**src/rtl/lbp_pkg.sv**
```systemverilog
// lbp_pkg: shared state encoding and window geometry for the LBP engine
package lbp_pkg;
    typedef enum logic [2:0] {IDLE, FILL, SHIFT, CALC, BORDER, OUT, DONE} state_e;
    localparam logic [3:0] CENTER = 4'd4;
    // window slot of each neighbour, indexed by its bit weight in the code
    localparam logic [3:0] NBR_IDX [8] = '{4'd0, 4'd1, 4'd2, 4'd3, 4'd5, 4'd6, 4'd7, 4'd8};
    localparam logic [1:0] FILL_DX [9] = '{2'd0, 2'd1, 2'd2, 2'd0, 2'd1, 2'd2, 2'd0, 2'd1, 2'd2};
    localparam logic [1:0] FILL_DY [9] = '{2'd0, 2'd0, 2'd0, 2'd1, 2'd1, 2'd1, 2'd2, 2'd2, 2'd2};
endpackage

```
**src/rtl/lbp_window_cmp.sv**
```systemverilog
// lbp_window_cmp: 3x3 pixel window with column shift, slot load and LBP code generation
module lbp_window_cmp
    import lbp_pkg::*;
#(
    parameter int DW = 8
) (
    input  logic          clk,
    input  logic          reset,
    input  logic          shift_i,
    input  logic          load_i,
    input  logic [3:0]    load_idx_i,
    input  logic [DW-1:0] load_data_i,
    input  logic [DW-1:0] thresh_i,
    output logic [7:0]    code_o
);
    logic [8:0][DW-1:0] win_q, win_d;
    logic [DW:0]        limit;
    always_comb begin
        win_d = win_q;
        if (shift_i)
            for (int r = 0; r < 3; r++) begin
                win_d[3*r]   = win_q[3*r+1];
                win_d[3*r+1] = win_q[3*r+2];
            end
        if (load_i)
            win_d[load_idx_i] = load_data_i;
    end
    always_ff @(posedge clk or posedge reset)
        if (reset) win_q <= '0;
        else       win_q <= win_d;
    // one extra bit keeps center+thresh from wrapping
    assign limit = {1'b0, win_q[CENTER]} + {1'b0, thresh_i};
    for (genvar i = 0; i < 8; i++) begin : g_bit
        assign code_o[i] = {1'b0, win_q[NBR_IDX[i]]} >= limit;
    end
endmodule

```
**src/rtl/lbp_engine.sv**
```systemverilog
// lbp_engine: raster-scan LBP engine with pipelined image reads and a valid/ready result port
module lbp_engine
    import lbp_pkg::*;
#(
    parameter int COL_BITS = 7,
    parameter int ROW_BITS = 7,
    parameter int DW       = 8
) (
    input  logic                         clk,
    input  logic                         reset,
    input  logic                         start,
    input  logic [DW-1:0]                cfg_thresh,
    input  logic                         cfg_border,
    output logic [ROW_BITS+COL_BITS-1:0] gray_addr,
    output logic                         gray_req,
    input  logic [DW-1:0]                gray_data,
    output logic [ROW_BITS+COL_BITS-1:0] lbp_addr,
    output logic [7:0]                   lbp_data,
    output logic                         lbp_valid,
    input  logic                         lbp_ready,
    output logic                         finish
);
    state_e              state_q, state_d;
    logic [COL_BITS-1:0] x_q, x_d, nx, x_min, x_max, ax;
    logic [ROW_BITS-1:0] y_q, y_d, ny, y_min, y_max, ay;
    logic [3:0]          cnt_q, cnt_d, rd_idx, rd_idx_q;
    logic [DW-1:0]       thresh_q, thresh_d;
    logic                border_q, border_d, rd_vld_q, row_end, last, nxt_edge;
    logic [7:0]          lbp_q, lbp_d, code;

    lbp_window_cmp #(.DW(DW)) u_win (
        .clk        (clk),
        .reset      (reset),
        .shift_i    (state_q == SHIFT && cnt_q == 4'd0),
        .load_i     (rd_vld_q),
        .load_idx_i (rd_idx_q),
        .load_data_i(gray_data),
        .thresh_i   (thresh_q),
        .code_o     (code)
    );

    assign x_min    = border_q ? '0 : COL_BITS'(1);
    assign y_min    = border_q ? '0 : ROW_BITS'(1);
    assign x_max    = border_q ? '1 : ~COL_BITS'(1);
    assign y_max    = border_q ? '1 : ~ROW_BITS'(1);
    assign row_end  = x_q == x_max;
    assign last     = row_end && y_q == y_max;
    assign nx       = row_end ? x_min : x_q + 1'b1;
    assign ny       = row_end ? y_q + 1'b1 : y_q;
    assign nxt_edge = border_q && (nx == '0 || nx == '1 || ny == '0 || ny == '1);

    // FILL walks the window in raster order; SHIFT fetches only the new right column
    assign gray_req  = (state_q == FILL && cnt_q < 4'd9) || (state_q == SHIFT && cnt_q < 4'd3);
    assign rd_idx    = state_q == FILL ? cnt_q : 4'(3 * cnt_q + 2);
    assign ax        = state_q == FILL ? x_q + COL_BITS'(FILL_DX[cnt_q]) - 1'b1 : x_q + 1'b1;
    assign ay        = y_q + ROW_BITS'(state_q == FILL ? FILL_DY[cnt_q] : cnt_q[1:0]) - 1'b1;
    assign gray_addr = gray_req ? {ay, ax} : '0;
    assign lbp_valid = state_q == OUT;
    assign lbp_addr  = lbp_valid ? {y_q, x_q} : '0;
    assign lbp_data  = lbp_q;
    assign finish    = state_q == DONE;

    always_comb begin
        state_d  = state_q;
        x_d      = x_q;
        y_d      = y_q;
        cnt_d    = cnt_q;
        lbp_d    = lbp_q;
        thresh_d = thresh_q;
        border_d = border_q;
        case (state_q)
            IDLE, DONE: if (start) begin
                thresh_d = cfg_thresh;
                border_d = cfg_border;
                x_d      = cfg_border ? '0 : COL_BITS'(1);
                y_d      = cfg_border ? '0 : ROW_BITS'(1);
                cnt_d    = '0;
                state_d  = cfg_border ? BORDER : FILL;
            end
            FILL: begin
                cnt_d   = cnt_q == 4'd9 ? '0 : cnt_q + 1'b1;
                state_d = cnt_q == 4'd9 ? CALC : FILL;
            end
            SHIFT: begin
                cnt_d   = cnt_q == 4'd3 ? '0 : cnt_q + 1'b1;
                state_d = cnt_q == 4'd3 ? CALC : SHIFT;
            end
            CALC: begin
                lbp_d   = code;
                state_d = OUT;
            end
            BORDER: begin
                lbp_d   = '0;
                state_d = OUT;
            end
            OUT: if (lbp_ready) begin
                x_d     = nx;
                y_d     = ny;
                state_d = last ? DONE : nxt_edge ? BORDER : nx == COL_BITS'(1) ? FILL : SHIFT;
            end
            default: state_d = IDLE;
        endcase
    end

    always_ff @(posedge clk or posedge reset)
        if (reset) begin
            state_q  <= IDLE;
            x_q      <= COL_BITS'(1);
            y_q      <= ROW_BITS'(1);
            cnt_q    <= '0;
            lbp_q    <= '0;
            thresh_q <= '0;
            border_q <= 1'b0;
            rd_vld_q <= 1'b0;
            rd_idx_q <= '0;
        end else begin
            state_q  <= state_d;
            x_q      <= x_d;
            y_q      <= y_d;
            cnt_q    <= cnt_d;
            lbp_q    <= lbp_d;
            thresh_q <= thresh_d;
            border_q <= border_d;
            rd_vld_q <= gray_req;
            rd_idx_q <= rd_idx;
        end
endmodule

```
**config.mk**
```make
export PLATFORM = asap7
export DESIGN_NAME = lbp_engine
export DESIGN_NICKNAME = d
export VERILOG_FILES = /design/src/rtl/lbp_pkg.sv /design/src/rtl/lbp_window_cmp.sv /design/src/rtl/lbp_engine.sv
export SDC_FILE = /design/constraint.sdc
export NUM_CORES = 1
export LEC_CHECK = 0
export BUFFER_PORTS_ARGS = -buffer_cell BUFx4_ASAP7_75t_R
export CORE_UTILIZATION = 50
export CORNER = TC
export CTS_CLUSTER_DIAMETER = 8
export DETAILED_ROUTE_END_ITERATION = 8
export GPL_TIMING_DRIVEN = 0
export PLACE_DENSITY_LB_ADDON = 0.08
export SETUP_SLACK_MARGIN = 10.0
export SYNTH_ARGS = -nofsm -noshare
export SYNTH_HDL_FRONTEND = slang
export SYNTH_HIERARCHICAL = 1
export SYNTH_MINIMUM_KEEP_SIZE = 0
export SYNTH_SLANG_ARGS = --single-unit
```
**constraint.sdc**
```tcl
# times in ps, capacitances in fF
create_clock -name clk -period 1210 [get_ports clk]
set_input_delay 302.5 -clock clk [delete_from_list [all_inputs] [get_ports clk]]
set_output_delay 302.5 -clock clk [all_outputs]
set_load 10 [all_outputs]
```
# --- Word-level counts from Yosys, hierarchy flattened ---
# Memories as Yosys holds them, arrays and structs flattened.
# Cells that the tools add are included.
op_classes:
  n_addsub: 9
  mul: 1
  n_div: 0
  order_cmp: 13
  n_eq_ne: 15
  n_shift: 0
  n_mux: 40
  n_bitwise: 1
  n_reduce_logical: 23
op_table:
  columns: ["operator", "count"]
  rows:
  - ["$bwmux 72", 1]
  - ["$ge 8x9->1", 8]
  - ["$mux 64", 1]
  - ["$mux 16", 3]
  - ["$mux 7", 6]
  - ["$demux 8 s4", 1]
  - ["$mux 14", 2]
  - ["$pmux 7 s2", 2]
  - ["$mux 4", 4]
  - ["$pmux 8 s2", 1]
  - ["$mux 3", 5]
  - ["$pmux 3 s5", 1]
  - ["$add 7x1->7 const B", 2]
  - ["$add 7x2->7", 2]
  - ["$eq 7x7->1", 2]
  - ["$eq 7x7->1 const B", 2]
  - ["$logic_not 7->1", 2]
  - ["$mux 2", 7]
  - ["$sub 7x1->7 const B", 2]
  - ["$pmux 4 s3", 1]
  - ["$add 8x8->9", 1]
  - ["$eq 3x3->1 const B", 3]
  - ["$mux 8", 1]
  - ["$eq 7x1->1 const B", 1]
  - ["25 further kinds", 41]
word_totals:
  reg_bits: 115
  latch_bits: 0
  ram_bits: 0
  mem_bits_ro: 64
  inputBits: 21
  out_inout_bits: 39
  word_cells: 122
  mem_count: 2
mem_list:
  columns: ["name", "words", "word_bits", "rd", "rd_ports_with_merged_regs", "write_ports", "line_no", "rtl"]
  rows:
  - ["(no name shown)", 16, 2, 1, 0, 0, "lbp_engine.sv:56", "assign ay = y_q + ROW_BITS'(state_q == FILL ? FILL_DY[cnt_q] : cnt_q[1:0]) - 1'b1;"]
  - ["(no name shown)", 16, 2, 1, 0, 0, "lbp_engine.sv:55", "assign ax = state_q == FILL ? x_q + COL_BITS'(FILL_DX[cnt_q]) - 1'b1 : x_q + 1'b1;"]

# --- Longest topological paths before layout ---
# Gate-level depths: netlist (run 1).
depth:
  word_depth: 12
  ltp_mapped: 13
  mapped_depth_nobuf: 12

# --- By module ---
# The synthesis (run 1) kept the hierarchy.
modules_own_cells:
  columns: ["module", "n_inst", "cells_per_inst", "area_each_um2", "seq_area_each_um2"]
  rows:
  - ["lbp_window_cmp", 1, 533, 71.996, 27.294]
  - ["lbp_engine", 1, 431, 52.707, 16.300]

# --- Least setup slack after synthesis (run 1) ---
# OpenSTA, ideal clock, no wires.
synth_path:
  path_type: "register to output"
  start: "register cnt_q[2]"
  end: "output port gray_addr[5]"
  arrival_time_ps: 405.5
  required_ps: 907.5
  setup_slack_ps: 502.0
  stages_incl_launch_ff: 13
  path_buffers: 1
  cell_sequence: "DFFASRHQNx1 -> BUFx2 -> INVx1 -> OR3x1 -> NAND3x1 -> XNOR2x2 -> AOI21x1 -> FAx1 -> OA21x2 -> AO21x1 -> XNOR2x2 -> AO21x1 -> AND2x2"
synth_between:
  elab_chain_len: 8
synth_rtl:
  columns: ["item", "line_no", "rtl"]
  rows:
  - ["start, declared", "lbp_engine.sv:26", "logic [3:0] cnt_q, cnt_d, rd_idx, rd_idx_q;"]
  - ["start signal, assigned", "lbp_engine.sv:120", "cnt_q <= cnt_d;"]
  - ["$not 4->5 (implied by the code)", "lbp_engine.sv:55", null]
  - ["$mem_v2 16x2", null, null]
  - ["$mux 2 (implied by the code) (2 in series)", "lbp_engine.sv:55", null]
  - ["$add 7x2->7", "lbp_engine.sv:55", null]
  - ["$sub 7x1->7", "lbp_engine.sv:55", null]
  - ["$mux 7", "lbp_engine.sv:55", null]
  - ["$mux 14 *", "lbp_engine.sv:57", "assign gray_addr = gray_req ? {ay, ax} : '0;"]
  - ["end, declared", "lbp_engine.sv:14", "output logic [ROW_BITS+COL_BITS-1:0] gray_addr,"]
# Every way passes the cells marked *; elsewhere a longest branch is shown, timed or not. The select of a mux whose other input is x is not followed.

# --- Worst setup path after layout (run 1) ---
layout_path:
  start: "register cnt_q[2]"
  end: "output port gray_addr[12]"
layout_between:
  elab_chain_len: 8
layout_rtl:
  columns: ["item", "line_no"]
  rows:
  - ["$not 4->5 (implied by the code)", "lbp_engine.sv:56"]
  - ["$mem_v2 16x2", null]
  - ["$mux 2 (implied by the code) (2 in series)", "lbp_engine.sv:56"]
  - ["$mux 2", "lbp_engine.sv:56"]
  - ["$add 7x2->7", "lbp_engine.sv:56"]
  - ["$sub 7x1->7", "lbp_engine.sv:56"]
  - ["$mux 14 *", "lbp_engine.sv:57"]
# Marked as above.

==> results.md, run 1 <==
- Pwr dens: slightly above 8000 nW/um^2
- Initial core utilization: 0.5068
- FF+latch count, synth: between 100 and 150
- Dpl hpwl: ~2.2 mm
- Switch Pwr: ~0.53 mW
- Die width: approximately 18 microns
- # diodes: 0
- Hold Crit Class: reg2reg
- Share of the synthesized area in the top cell type: 0.3496
- Syn Inst Count: 964
- Core area: 246.1 sq um
- Worst slew pin tran: 124.8 ps
- Int Pwr: between 0.6 and 0.7 mW
- DRT Pass-1 Iters: 4
- Post-Route WL: between 2 and 3 mm
- CTS resizes: 0
- Clk sink count: approximately 120
- Post-route cell area: ~140 sq um
- Post-DRT Antenna Nets: 0
- Yosys warns: 33
- I/O Pins: 60
- Worst Path Required: just over 900 ps
- Via count of the routed design: between 9,000 and 10,000
- Die ar.: between 300 and 400 sq um
- Post-DR vias/cell: 7.718
- Clock latency on the worst-skew pair: around 85 ps
- H-tree depth: 4
- Clock share of power: 0.105
- Hold Fails Final Rpt: 0
- Post-synthesis cell type count: 39
- Switching share of power: 0.4446
- Clock buffer count from CTS: 17
- Fillers: around 1,400
- Port Buffers: 51
- Nets: approximately 1,200
- Die Y-Extent: 17.79 microns
- Fin crit share: 0.6957
- Primary FF master, synth: DFFASRHQNx1
- TNS Setup: 0 ps
- Seq/Total Area, Yosys: 0.3496
- Max_cap viols: 0
- RSZ-0062 raised after global routing: no
- Placed Area: between 100 and 150 sq um
- Comb power frac: 0.706
- Postcts setup bufs: 0
- Peak VDD IR: approximately 3400 uV
- Max clock buf depth: 2
- Share of layout cells above drive strength 1: 0.3758
- GR Layer Usage M4: 0.02444
- Worst Path Arrival: roughly 540 ps
- Max-Slew Margin vs Limit: 0.6100
- Mapped cell area: between 100 and 150 sq um
- Final worst setup slack: 368.2 ps
- Top post-synthesis cells by area: DFFASRHQNx1, AO21x1, NAND2x1
- GPL Wtd Cong: about 0.58
- Clock Tree Root: BUFx4
- GRT M2 Usage: 0.3007
- LEAKAGE: roughly 110 nW
- Non-Filler Instances: 1,279
- Crit-path max FO: 10
- Crit start category: register
- Smallest hold slack: 75.82 ps
- Area Growth Syn to Fin: 15.75%
- Wire length per cell: around 2.3 microns
- Gr usage total: 0.1105
- First-pass GRT wire length: approximately 4.5 mm
- Routing usage on M3: 0.1977
- DR iter-0 viols: 259
- Max-slew violations: 0
- Fin Clk Skew: approximately 5.7 ps
- Status: completed
- FMAX: between 1000 and 1500 MHz
- Hold_buf cts: 0
- Seq pwr share: 0.189
- Crit end category: output pin
- DP Worst Slack: 460.1 ps
- Critical Setup Path Class: reg2out
- TritonCTS clock tree: done
- Clk pin slew, worst setup/hold paths: about 17 ps
- Rows: 58
- Placed cell count: about 1,200
- Global routing's busiest layer: M2
- Largest net degree at the start of global routing: 31
- Congestion Overflow GR: 0
- Vias in the first global route: 8,282
- Fin crit period: roughly 840 ps
- Synth area leader: DFFASRHQNx1
- Mapped Avg Cell Area: roughly 0.13 sq um
- Async set-reset flop share out of synthesis: 1.000
- Residual DRC: 0
- # setup viols final: 0
-- flip-flops by register name (all words and copies together), names as in the netlist --
register / count
rd_idx_q: 4
cnt_q: 4
thresh_q: 8
x_q: 7
lbp_data: 8
rd_vld_q: 1
state_q: 3
u_win/win_q: 72
y_q: 7
border_q: 1
-- path summary, 6_finish.rpt --
kind                       slack [ps]                          end                   startpoint  depth (start not counted)
max                               368                gray_addr[12]         cnt_q[2]$_DFFE_PP0P_                         14
min                                76  u_win/win_q[18]$_DFFE_PP0P_  u_win/win_q[18]$_DFFE_PP0P_                          2
max reg2reg                       733      lbp_data[2]$_DFFE_PP0P_    u_win/win_q[32]$_DFF_PP0_                         13
min reg2reg                        76  u_win/win_q[18]$_DFFE_PP0P_  u_win/win_q[18]$_DFFE_PP0P_                          2
max in group asynchronous         859           y_q[0]$_DFFE_PP1P_                        reset                          3
min in group asynchronous         245  u_win/win_q[42]$_DFFE_PP0P_                        reset                          2
-- power groups by stage --
stage / Sequential, mW / Clock [mW] / Combinational (mW)
floorplan: 0.222 / 0 / 0.730
global placement: 0.228 / 0 / 0.835
CTS: 0.226 / 0.126 / 0.843
finish: 0.225 / 0.125 / 0.843
detailed placement: 0.228 / 0 / 0.840
global route: 0.229 / 0.130 / 0.878
-- cells by family after synthesis --
kind of cell,after synthesis,synth area share
AO/OA/AOI/OAI,310,0.2651
XOR/XNOR,45,0.05811
adder cells (fa/ha/maj),32,0.03543
buffers and inverters,173,0.08102
flip-flops,115,0.3496
other,2,0.0007015
AND/OR/NAND/NOR,287,0.2101
-- cell type report --
| cell class | count | area (sq um) | area share |
|---|---|---|---|
| clock buffer | 19 | 3.747 | 0.02596 |
| multi-input combinational | 674 | 70.92 | 0.4913 |
| timing repair buffer | 54 | 6.109 | 0.04232 |
| sequential | 115 | 43.59 | 0.3020 |
| tap | 116 | 3.383 | 0.02343 |
| buffer | 78 | 5.949 | 0.04121 |
| tie | 115 | 5.030 | 0.03485 |
| inverter | 95 | 4.184 | 0.02899 |
| clock inverter | 13 | 1.429 | 0.009899 |
-- through the flow --
| stage | total power, mW | utilization |
|---|---|---|
| after floorplan | 0.9523 | - |
| after global placement | 1.063 | 0.5617 |
| after CTS | 1.194 | 0.5866 |
| final | 1.193 | 0.5866 |
| after global routing | 1.237 | 0.5866 |
| after detailed placement | 1.068 | 0.5655 |
-- cells in the final DEF, fill, tap and decap left out, types with 4 or more instances in the layout --
master / n
OAI21x1: 17
TIEHIx1: 115
XOR2x2: 12
DFFASRHQNx1: 115
OA21x2: 60
AND5x1: 4
NOR2x1: 26
OR5x1: 8
NOR3x1: 4
AO22x1: 7
NAND2x1: 105
OR2x2: 22
AOI21x1: 7
AND3x1: 29
AND2x2: 33
AND4x1: 13
BUFx4: 52
INVx5: 5
XNOR2x2: 31
MAJx2: 29
AO21x1: 118
INVx1: 93
BUFx2: 72
BUFx10: 17
AO32x1: 7
OA211x2: 73
OR3x1: 33
OA222x2: 5
OR4x1: 8
-- cell usage after synthesis (8+ instances only) --
master / count
OR3x1: 33
AND4x1: 13
NOR2x1: 26
OA211x2: 73
OR4x1: 8
INVx1: 95
OR5x1: 8
AO21x1: 118
XOR2x2: 12
NAND2x1: 105
OR2x2: 22
XNOR2x2: 31
DFFASRHQNx1: 115
BUFx2: 72
AND2x2: 33
OAI21x1: 17
AND3x1: 29
MAJx2: 29
OA21x2: 60
-- layer usage --
layer	share of wire	routed length, microns
M4	0.12	354
M7	0	0
M5	0.018	53
M3	0.45	1302
M6	0	0
M2	0.41	1184
-- critical path: stages (launching register included) --
cell	delay (ps)
DFFASRHQNx1	53
BUFx2	35
INVx1	29
OR3x1	34
AO21x1	23
OA211x2	40
BUFx2	32
NOR2x1	18
FAx1	28
OR4x1	43
INVx1	9
AO21x1	17
XNOR2x2	35
AND2x2	19
BUFx4	35
Power figures use the tool's default switching activity.
==> run 2: changes to the inputs <==
Settings changed: ABC_AREA set to 1.
Clock period 1210 ps to 863 ps, I/O delays scaled along.
==> run 2 against run 1 <==
Die area up 6.1%. Final cell count up 8.1%. Critical path depth up 2. Clock power up 46%. Sequential share of layout area down 1.9 points. Synthesized cell count up 9.6%. Critical endpoint is now gray_addr[5]. Largest power group unchanged. Highest routed layer unchanged.
==> results.md, run 2 <==
- RSZ-0062 raised after global routing: no
- GPL Wtd Cong: 0.5672 (-2.0%)
- Worst slew pin tran: 104.5 ps (-20.35 ps)
- Fin Clk Skew: 5.333 ps (-0.3774 ps)
- Hold_buf cts: 0 (unchanged)
- Vias in the first global route: 9,019 (+8.9%)
- Adder-Cell Fraction of Synth Area: 0.01346 (-0.02197)
- FMAX: around 1400 MHz
- Worst-path cell chain: BUFx12f -> INVx11 -> NAND2x2 -> NAND2x1 -> INVx1 -> OAI21x1 -> NOR2x1 -> INVx1 -> NAND2x2 -> INVx1 -> FAx1 -> INVx1 -> AO32x1 -> XNOR2x2 -> OA211x2 -> BUFx4
- DR iter-0 viols: 303 (+17%)
- First-pass GRT wire length: 4.567 mm (+1.9%)
- Top post-synthesis cells by area: DFFASRHQNx1, NOR2x1, INVx1
- Max-Slew Margin vs Limit: 0.6736 (+0.06359)
- Smallest hold slack: 66.70 ps (-9.118 ps)
- LEAKAGE: 113.6 nW (+3.9%)
- Clk sink count: 115 (unchanged)
- Share of layout cells above drive strength 1: 0.2257 (-0.1501)
- FF+latch count, synth: 115 (unchanged)
- Postcts setup bufs: 0 (unchanged)
- Post-DR vias/cell: 7.097 (-8.0%)
- Die width: 18.33 microns (+3.0%)
- WL M2: 1.096 mm (-7.4%)
- Peak VDD IR: 5015 uV (+48%)
- Mapped Avg Cell Area: 0.1261 sq um (-2.5%)
- Status: completed
- XOR/XNOR Fraction of Synth Area: 0.05252 (-0.005592)
- Compound-cell area share of the yosys netlist: 0.2509 (-0.01418)
- M3 Wirelength: 1.553 mm (+19%)
- Synth area leader: DFFASRHQNx1
- Clock Tree Root: BUFx4
- Residual DRC: 0 (unchanged)
- Most frequent cells in the layout: INVx1, NOR2x1, DFFASRHQNx1, TIEHIx1, AND3x1
- Mapped cell area: 133.3 sq um (+6.9%)
- Max_cap viols: 0 (unchanged)
- Clock latency on the worst-skew pair: 83 ps (-2 ps)
- Port Buffers: 58 (+14%)
- # setup viols final: 0 (unchanged)
- Hold path depth: 2 (unchanged)
- Gr usage total: 0.1045 (-0.006063)
- Crit path depth: 16 (+2)
- Total power: 1.496 mW (+25%)
- Worst Path Required: 647 ps (-260 ps)
- Clk pin slew, worst setup/hold paths: 15 ps (about the same)
- Fin crit period: a little over 700 ps
- Wire length per cell: 2.085 microns (-7.9%)
- Max reg flops: 72 (unchanged)
- Nets: 1,274 (+8.5%)
- I/O Pins: 60 (unchanged)
- Initial core utilization: 0.5061 (-0.0006662)
- Synth top cells by count: INVx1, NOR2x1, DFFASRHQNx1
- Max clock buf depth: 2 (unchanged)
- Fin crit share: 0.8222
- # diodes: 0 (unchanged)
- Async set-reset flop share out of synthesis: 1.000 (unchanged)
- CP Buf/Inv Count: 7 (+2)
- Rows: 60 (+3.4%)
- TNS Setup: 0 ps (unchanged)
- Seq/Total Area, Yosys: 0.3271 (-0.02245)
- Post-Route WL: 2.883 mm (-0.38%)
- Via count of the routed design: 9,815 (-0.57%)
- Dpl hpwl: 2.271 mm (+5.1%)
- Biggest register: u_win/win_q
- Crit-path max FO: 6 (-4)
- Worst Path Arrival: 494 ps (-45 ps)
- Critical Setup Path Class: reg2out
- H-tree depth: 4 (unchanged)
- Pwr dens: 9728 nW/um^2 (+18%)
- Largest family of logic cells by synthesized area: simple AND/OR/NAND/NOR gates
- Most numerous cell in the Yosys netlist: INVx1
- Area Growth Syn to Fin: 15.42%
- Yosys warns: 33 (unchanged)
- Core area: 263.3 sq um (+7.0%)
- DRT Pass-1 Iters: 4 (unchanged)
- Primary FF master, synth: DFFASRHQNx1
- Clock buffer count from CTS: 17 (unchanged)
- Crit-path leading delay family: buffers and inverters
- Crit path top cell by count: INVx1
- Most common cell after layout, fill and taps aside: INVx1
- Crit end category: output pin
- Hold Crit Class: reg2reg
- Largest net degree at the start of global routing: 32 (+3.2%)
- CTS resizes: 0 (unchanged)
- Hold Fails Final Rpt: 0 (unchanged)
- Die ar.: 335.8 sq um (+6.1%)
- Post-DRT Antenna Nets: 0 (unchanged)
- M4 WL: 194 microns (-45%)
- TritonCTS clock tree: done
- Slowest Stage Delay on Critical Path: 68 ps (+14 ps)
- Congestion Overflow GR: 0 (unchanged)
- Max-slew violations: 0 (unchanged)
- Syn Inst Count: 1,057 (+9.6%)
- Post-synthesis cell type count: 43 (+10%)
- Crit start category: register
- Simple-gate share of the synthesized area: 0.2526 (+0.04252)
- Crit-path slowest cell: DFFASRHQNx1
- Die Y-Extent: 18.33 microns (+3.0%)
- Path depth of the worst reg2reg path: 14 (+1)
- Share of the synthesized area in the top cell type: 0.3271 (-0.02245)
==> run 2: tightest hold or removal path: stages (launching register included) <==
cell and delay (ps):
DFFASRHQNx1 52, INVx1 9, AO32x1 19
==> run 2: area by class of cell <==
class / count / area [sq um]
clock inverters: 10 / 0.8311
tie cells: 115 / 5.030
inverters: 198 / 9.142
well taps: 120 / 3.499
clock buffers: 22 / 4.359
flip-flops and latches: 115 / 43.59
multi-input cells: 693 / 75.89
plain buffers: 49 / 4.578
repair buffers: 61 / 6.882
fillers: 1517 / 109.5
==> run 2: metrics by stage <==
step / cells / setup WS (ps) / cell area, sq um / util
final: 1383 / 153.5 / 153.8 / 0.5841
after global routing: 1383 / 132.6 / 153.8 / 0.5841
after CTS: 1383 / 152.2 / 153.8 / 0.5841
after detailed placement: 1351 / 244.4 / 148.6 / 0.5644
after global placement: 1348 / 243.7 / 147.6 / 0.5606
after floorplan: 1170 / 280.5 / 138.2 / -
==> run 2: path summary, 6_finish.rpt <==
| path | slack (ps) | to | startpoint |
|---|---|---|---|
| setup / recovery | 153 | gray_addr[5] | cnt_q[0]$_DFFE_PP0P_ |
| hold / removal | 67 | lbp_data[0]$_DFFE_PP0P_ | lbp_data[0]$_DFFE_PP0P_ |
| setup reg to reg | 440 | lbp_data[3]$_DFFE_PP0P_ | u_win/win_q[32]$_DFF_PP0_ |
| hold reg to reg | 67 | lbp_data[0]$_DFFE_PP0P_ | lbp_data[0]$_DFFE_PP0P_ |
| max in group asynchronous | 602 | y_q[0]$_DFFE_PP1P_ | reset |
| min in group asynchronous | 153 | u_win/win_q[65]$_DFFE_PP0P_ | reset |
==> run 2: per-layer routing <==
layer / up-vias / share of wire / track usage
M2: 5549 / 0.38 / 0.2369
M4: 35 / 0.067 / 0.02022
M6: 0 / 0 / 0
M5: 0 / 0.014 / 0.01827
M7: - / 0 / 0
M1: 3768 / - / -
M3: 463 / 0.54 / 0.2303
==> run 2: where the power goes <==
part	switching [mW]	leakage, nW	internal, mW	total [mW]
Clock	0.0734	7.44	0.109	0.182
Combinational	0.629	87.5	0.406	1.04
Sequential	0.0482	18.6	0.230	0.278
Total	0.751	114	0.745	1.50
==> run 2: logic make-up (layout without fill, tap and decap cells) <==
kind of cell,count (synthesis),in the layout
and+or+nand+nor,356,356
AOI/OAI and AO/OA,282,282
buffers and inverters,247,340
DFF,115,115
xor gates and xnor gates,43,43
adders and majority gates,12,12
other,2,115
==> run 3: changes to the inputs <==
Clock period 863 ps to 657 ps, I/O delays scaled along.
==> run 3 against run 2 <==
Clock power increased by 32%. Flip-flop and latch count unchanged. Total power increased by 35%. Wire length increased by 1.2%. Worst setup slack got worse by 130 ps. Cell area increased by 1.6%. Clock skew increased by 0.32 ps. Count of clock-buffer cells in the layout unchanged. Worst hold slack about the same. Sequential share of layout area decreased by 0.45 points. Register-to-register slack got worse by 200 ps. Via count increased by 1.7%.
==> results.md, run 3 (synthesis gave the netlist of run 2 again) <==
- Beginning of the critical path: cnt_q[1]$_DFFE_PP0P_
- Clock Tree Root: BUFx4
- Die Y-Extent: 18.33 microns (unchanged)
- Worst-path cell chain: BUFx6f -> INVx3 -> NAND2x2 -> NAND2x1 -> INVx1 -> OAI21x1 -> NOR2x1 -> INVx2 -> NAND2x2 -> INVx2 -> FAx1 -> INVx1 -> AO32x1 -> XNOR2x2 -> OA211x2 -> BUFx6f
- GRT M2 Usage: 0.2374 (+0.0004323)
- Status: completed
- Clk pin slew, worst setup/hold paths: 15 ps (about the same)
- Most common cell after layout, fill and taps aside: INVx1
- Initial core utilization: 0.5061 (unchanged)
- Critical Setup Path Class: reg2out
- Smallest hold slack: 66.73 ps (+0.03010 ps)
- # diodes: 0 (unchanged)
- TritonCTS clock tree: done
- Clk sink count: 115 (unchanged)
- Worst Path Required: 493 ps (-154 ps)
- Die ar.: 335.8 sq um (unchanged)
- Residual DRC: 0 (unchanged)
- Largest net degree at the start of global routing: 32 (unchanged)
- Fin crit period: roughly 630 ps
- Rows: 60 (unchanged)
- Fin Clk Skew: 5.656 ps (+0.3232 ps)
- Port Buffers: 58 (unchanged)
- Peak VDD IR: 6617 uV (+32%)
- Crit-path max FO: 10 (+4)
- RSZ-0062 raised after global routing: yes
- FF-to-FF Start: u_win/win_q[32]$_DFF_PP0_
- Crit-path slowest cell: DFFASRHQNx1
- Hold Fails Final Rpt: 0 (unchanged)
- Max clock buf depth: 2 (unchanged)
- Max-Slew Margin vs Limit: 0.6747 (+0.001094)
- DP Worst Slack: 89.87 ps (-154.5 ps)
- GPL Wtd Cong: 0.5672 (unchanged)
- Clock buffer count from CTS: 17 (unchanged)
- Clock latency on the worst-skew pair: 84 ps (about the same)
- Post-DRT Antenna Nets: 0 (unchanged)
- Sequential cell area: 43.59 sq um (unchanged)
- Most frequent cells in the layout: INVx1, NOR2x1, DFFASRHQNx1, TIEHIx1, AND3x1
- Placed cell count: 1,351 (unchanged)
- Non-Filler Instances: 1,411 (+2.0%)
- Core area: 263.3 sq um (unchanged)
- # setup viols final: 0 (unchanged)
- Wire length per cell: 2.069 microns (-0.76%)
- Crit start category: register
- Hold Crit Class: reg2reg
- GR Layer Usage M4: 0.02022 (unchanged)
- Worst Path Arrival: 469 ps (-25 ps)
- Worst Setup EP: gray_addr[5]
- Fillers: 1,515 (-0.13%)
- Worst slew pin tran: 104.1 ps (-0.3501 ps)
- FMAX: around 1600 MHz
- DR iter-0 viols: 285 (-5.9%)
- Slowest Stage Delay on Critical Path: 60 ps (-8 ps)
- Crit-path leading delay family: buffers and inverters
- Biggest register: u_win/win_q
- Post-DR vias/cell: 7.071 (-0.37%)
- Vias in the first global route: 9,083 (+0.71%)
- Max_cap viols: 0 (unchanged)
- H-tree depth: 4 (unchanged)
- Max reg flops: 72 (unchanged)
- LEAKAGE: 117.0 nW (+3.0%)
- I/O Pins: 60 (unchanged)
- Multi-input gate area: 75.89 sq um (unchanged)
- First-pass GRT wire length: 4.593 mm (+0.57%)
- Global routing's busiest layer: M2
- Final worst setup slack: 23.71 ps (-129.8 ps)
- Nets: 1,302 (+2.2%)
- Final core occ: 0.5936 (+0.009523)
- Fin crit share: 0.9639
- Routing usage on M3: 0.2320 (+0.001759)
- CP Buf/Inv Count: 7 (unchanged)
- Crit path depth: 16 (unchanged)
- Area Growth Syn to Fin: 17.30%
- Gr usage total: 0.1050 (+0.0004878)
- TNS Setup: 0 ps (unchanged)
- Pwr dens: 12,910 nW/um^2 (+33%)
- Worst reg-to-reg setup slack: 237 ps (-203 ps)
- Die width: 18.33 microns (unchanged)
- Post-Route WL: 2.919 mm (+1.2%)
- Share of layout cells above drive strength 1: 0.2440 (+0.01834)
- Crit end category: output pin
- Path depth of the worst reg2reg path: 14 (unchanged)
- Via count of the routed design: 9,977 (+1.7%)
- Max-slew violations: 0 (unchanged)
- Worst flop-to-flop path endpoint: lbp_data[3]$_DFFE_PP0P_
- DRT Pass-1 Iters: 4 (unchanged)
- Dpl hpwl: 2.271 mm (unchanged)
- Congestion Overflow GR: 0 (unchanged)
-- run 3: routing by layer --
metal	wire [microns]	vias to the layer above	part of all wire
M5	38	0	0.013
M2	1106	5639	0.38
M7	0	-	0
M1	-	3823	-
M4	195	39	0.067
M3	1578	476	0.54
M6	0	0	0
-- run 3: how the worst min path moves through the flow --
stage,slack [ps],endpoint,depth (start not counted),from
2_1_floorplan,69,u_win/win_q[64]$_DFFE_PP0P_,2,u_win/win_q[64]$_DFFE_PP0P_
3_3_place_gp,67,lbp_data[0]$_DFFE_PP0P_,2,lbp_data[0]$_DFFE_PP0P_
3_5_place_dp,67,lbp_data[0]$_DFFE_PP0P_,2,lbp_data[0]$_DFFE_PP0P_
4_1_cts,67,lbp_data[0]$_DFFE_PP0P_,2,lbp_data[0]$_DFFE_PP0P_
5_1_grt,70,lbp_data[1]$_DFFE_PP0P_,2,lbp_data[1]$_DFFE_PP0P_
6_report,67,lbp_data[0]$_DFFE_PP0P_,2,lbp_data[0]$_DFFE_PP0P_
-- run 3: per-stage QoR --
stage / power [mW] / area (sq um)
6_report: 2.018 / 156.3
5_1_grt: 2.094 / 156.3
4_1_cts: 1.985 / 154.4
3_5_place_dp: 1.730 / 148.6
3_3_place_gp: 1.724 / 147.6
2_1_floorplan: 1.547 / 138.2
-- run 3: area by class of cell --
type	count	share of cell area
Inverter	198	0.05867
Timing Repair Buffer	89	0.06007
Sequential cell	115	0.2789
Clock buffer	22	0.02789
Tap cell	120	0.02239
Tie cell	115	0.03218
Clock inverter	10	0.005317
Buffer	49	0.02910
Multi-Input combinational cell	693	0.4855
-- run 3: worst min-delay path, cell delays in order (launching register included) --
cell and delay, ps:
DFFASRHQNx1 52, INVx1 9, AO32x1 19
-- run 3: repair_timing --
item                                    4_1_cts  5_1_grt
endpoints found under the setup margin        2        3
setup buffers                                 7       21
pin swaps                                     1        9
resized for setup                             2        4
hold buffers                                  0        0
-- run 3: power by group --
part	switching, mW	total [mW]	internal [mW]
combinational	0.842	1.41	0.572
clock	0.0964	0.240	0.143
sequential	0.0620	0.364	0.302
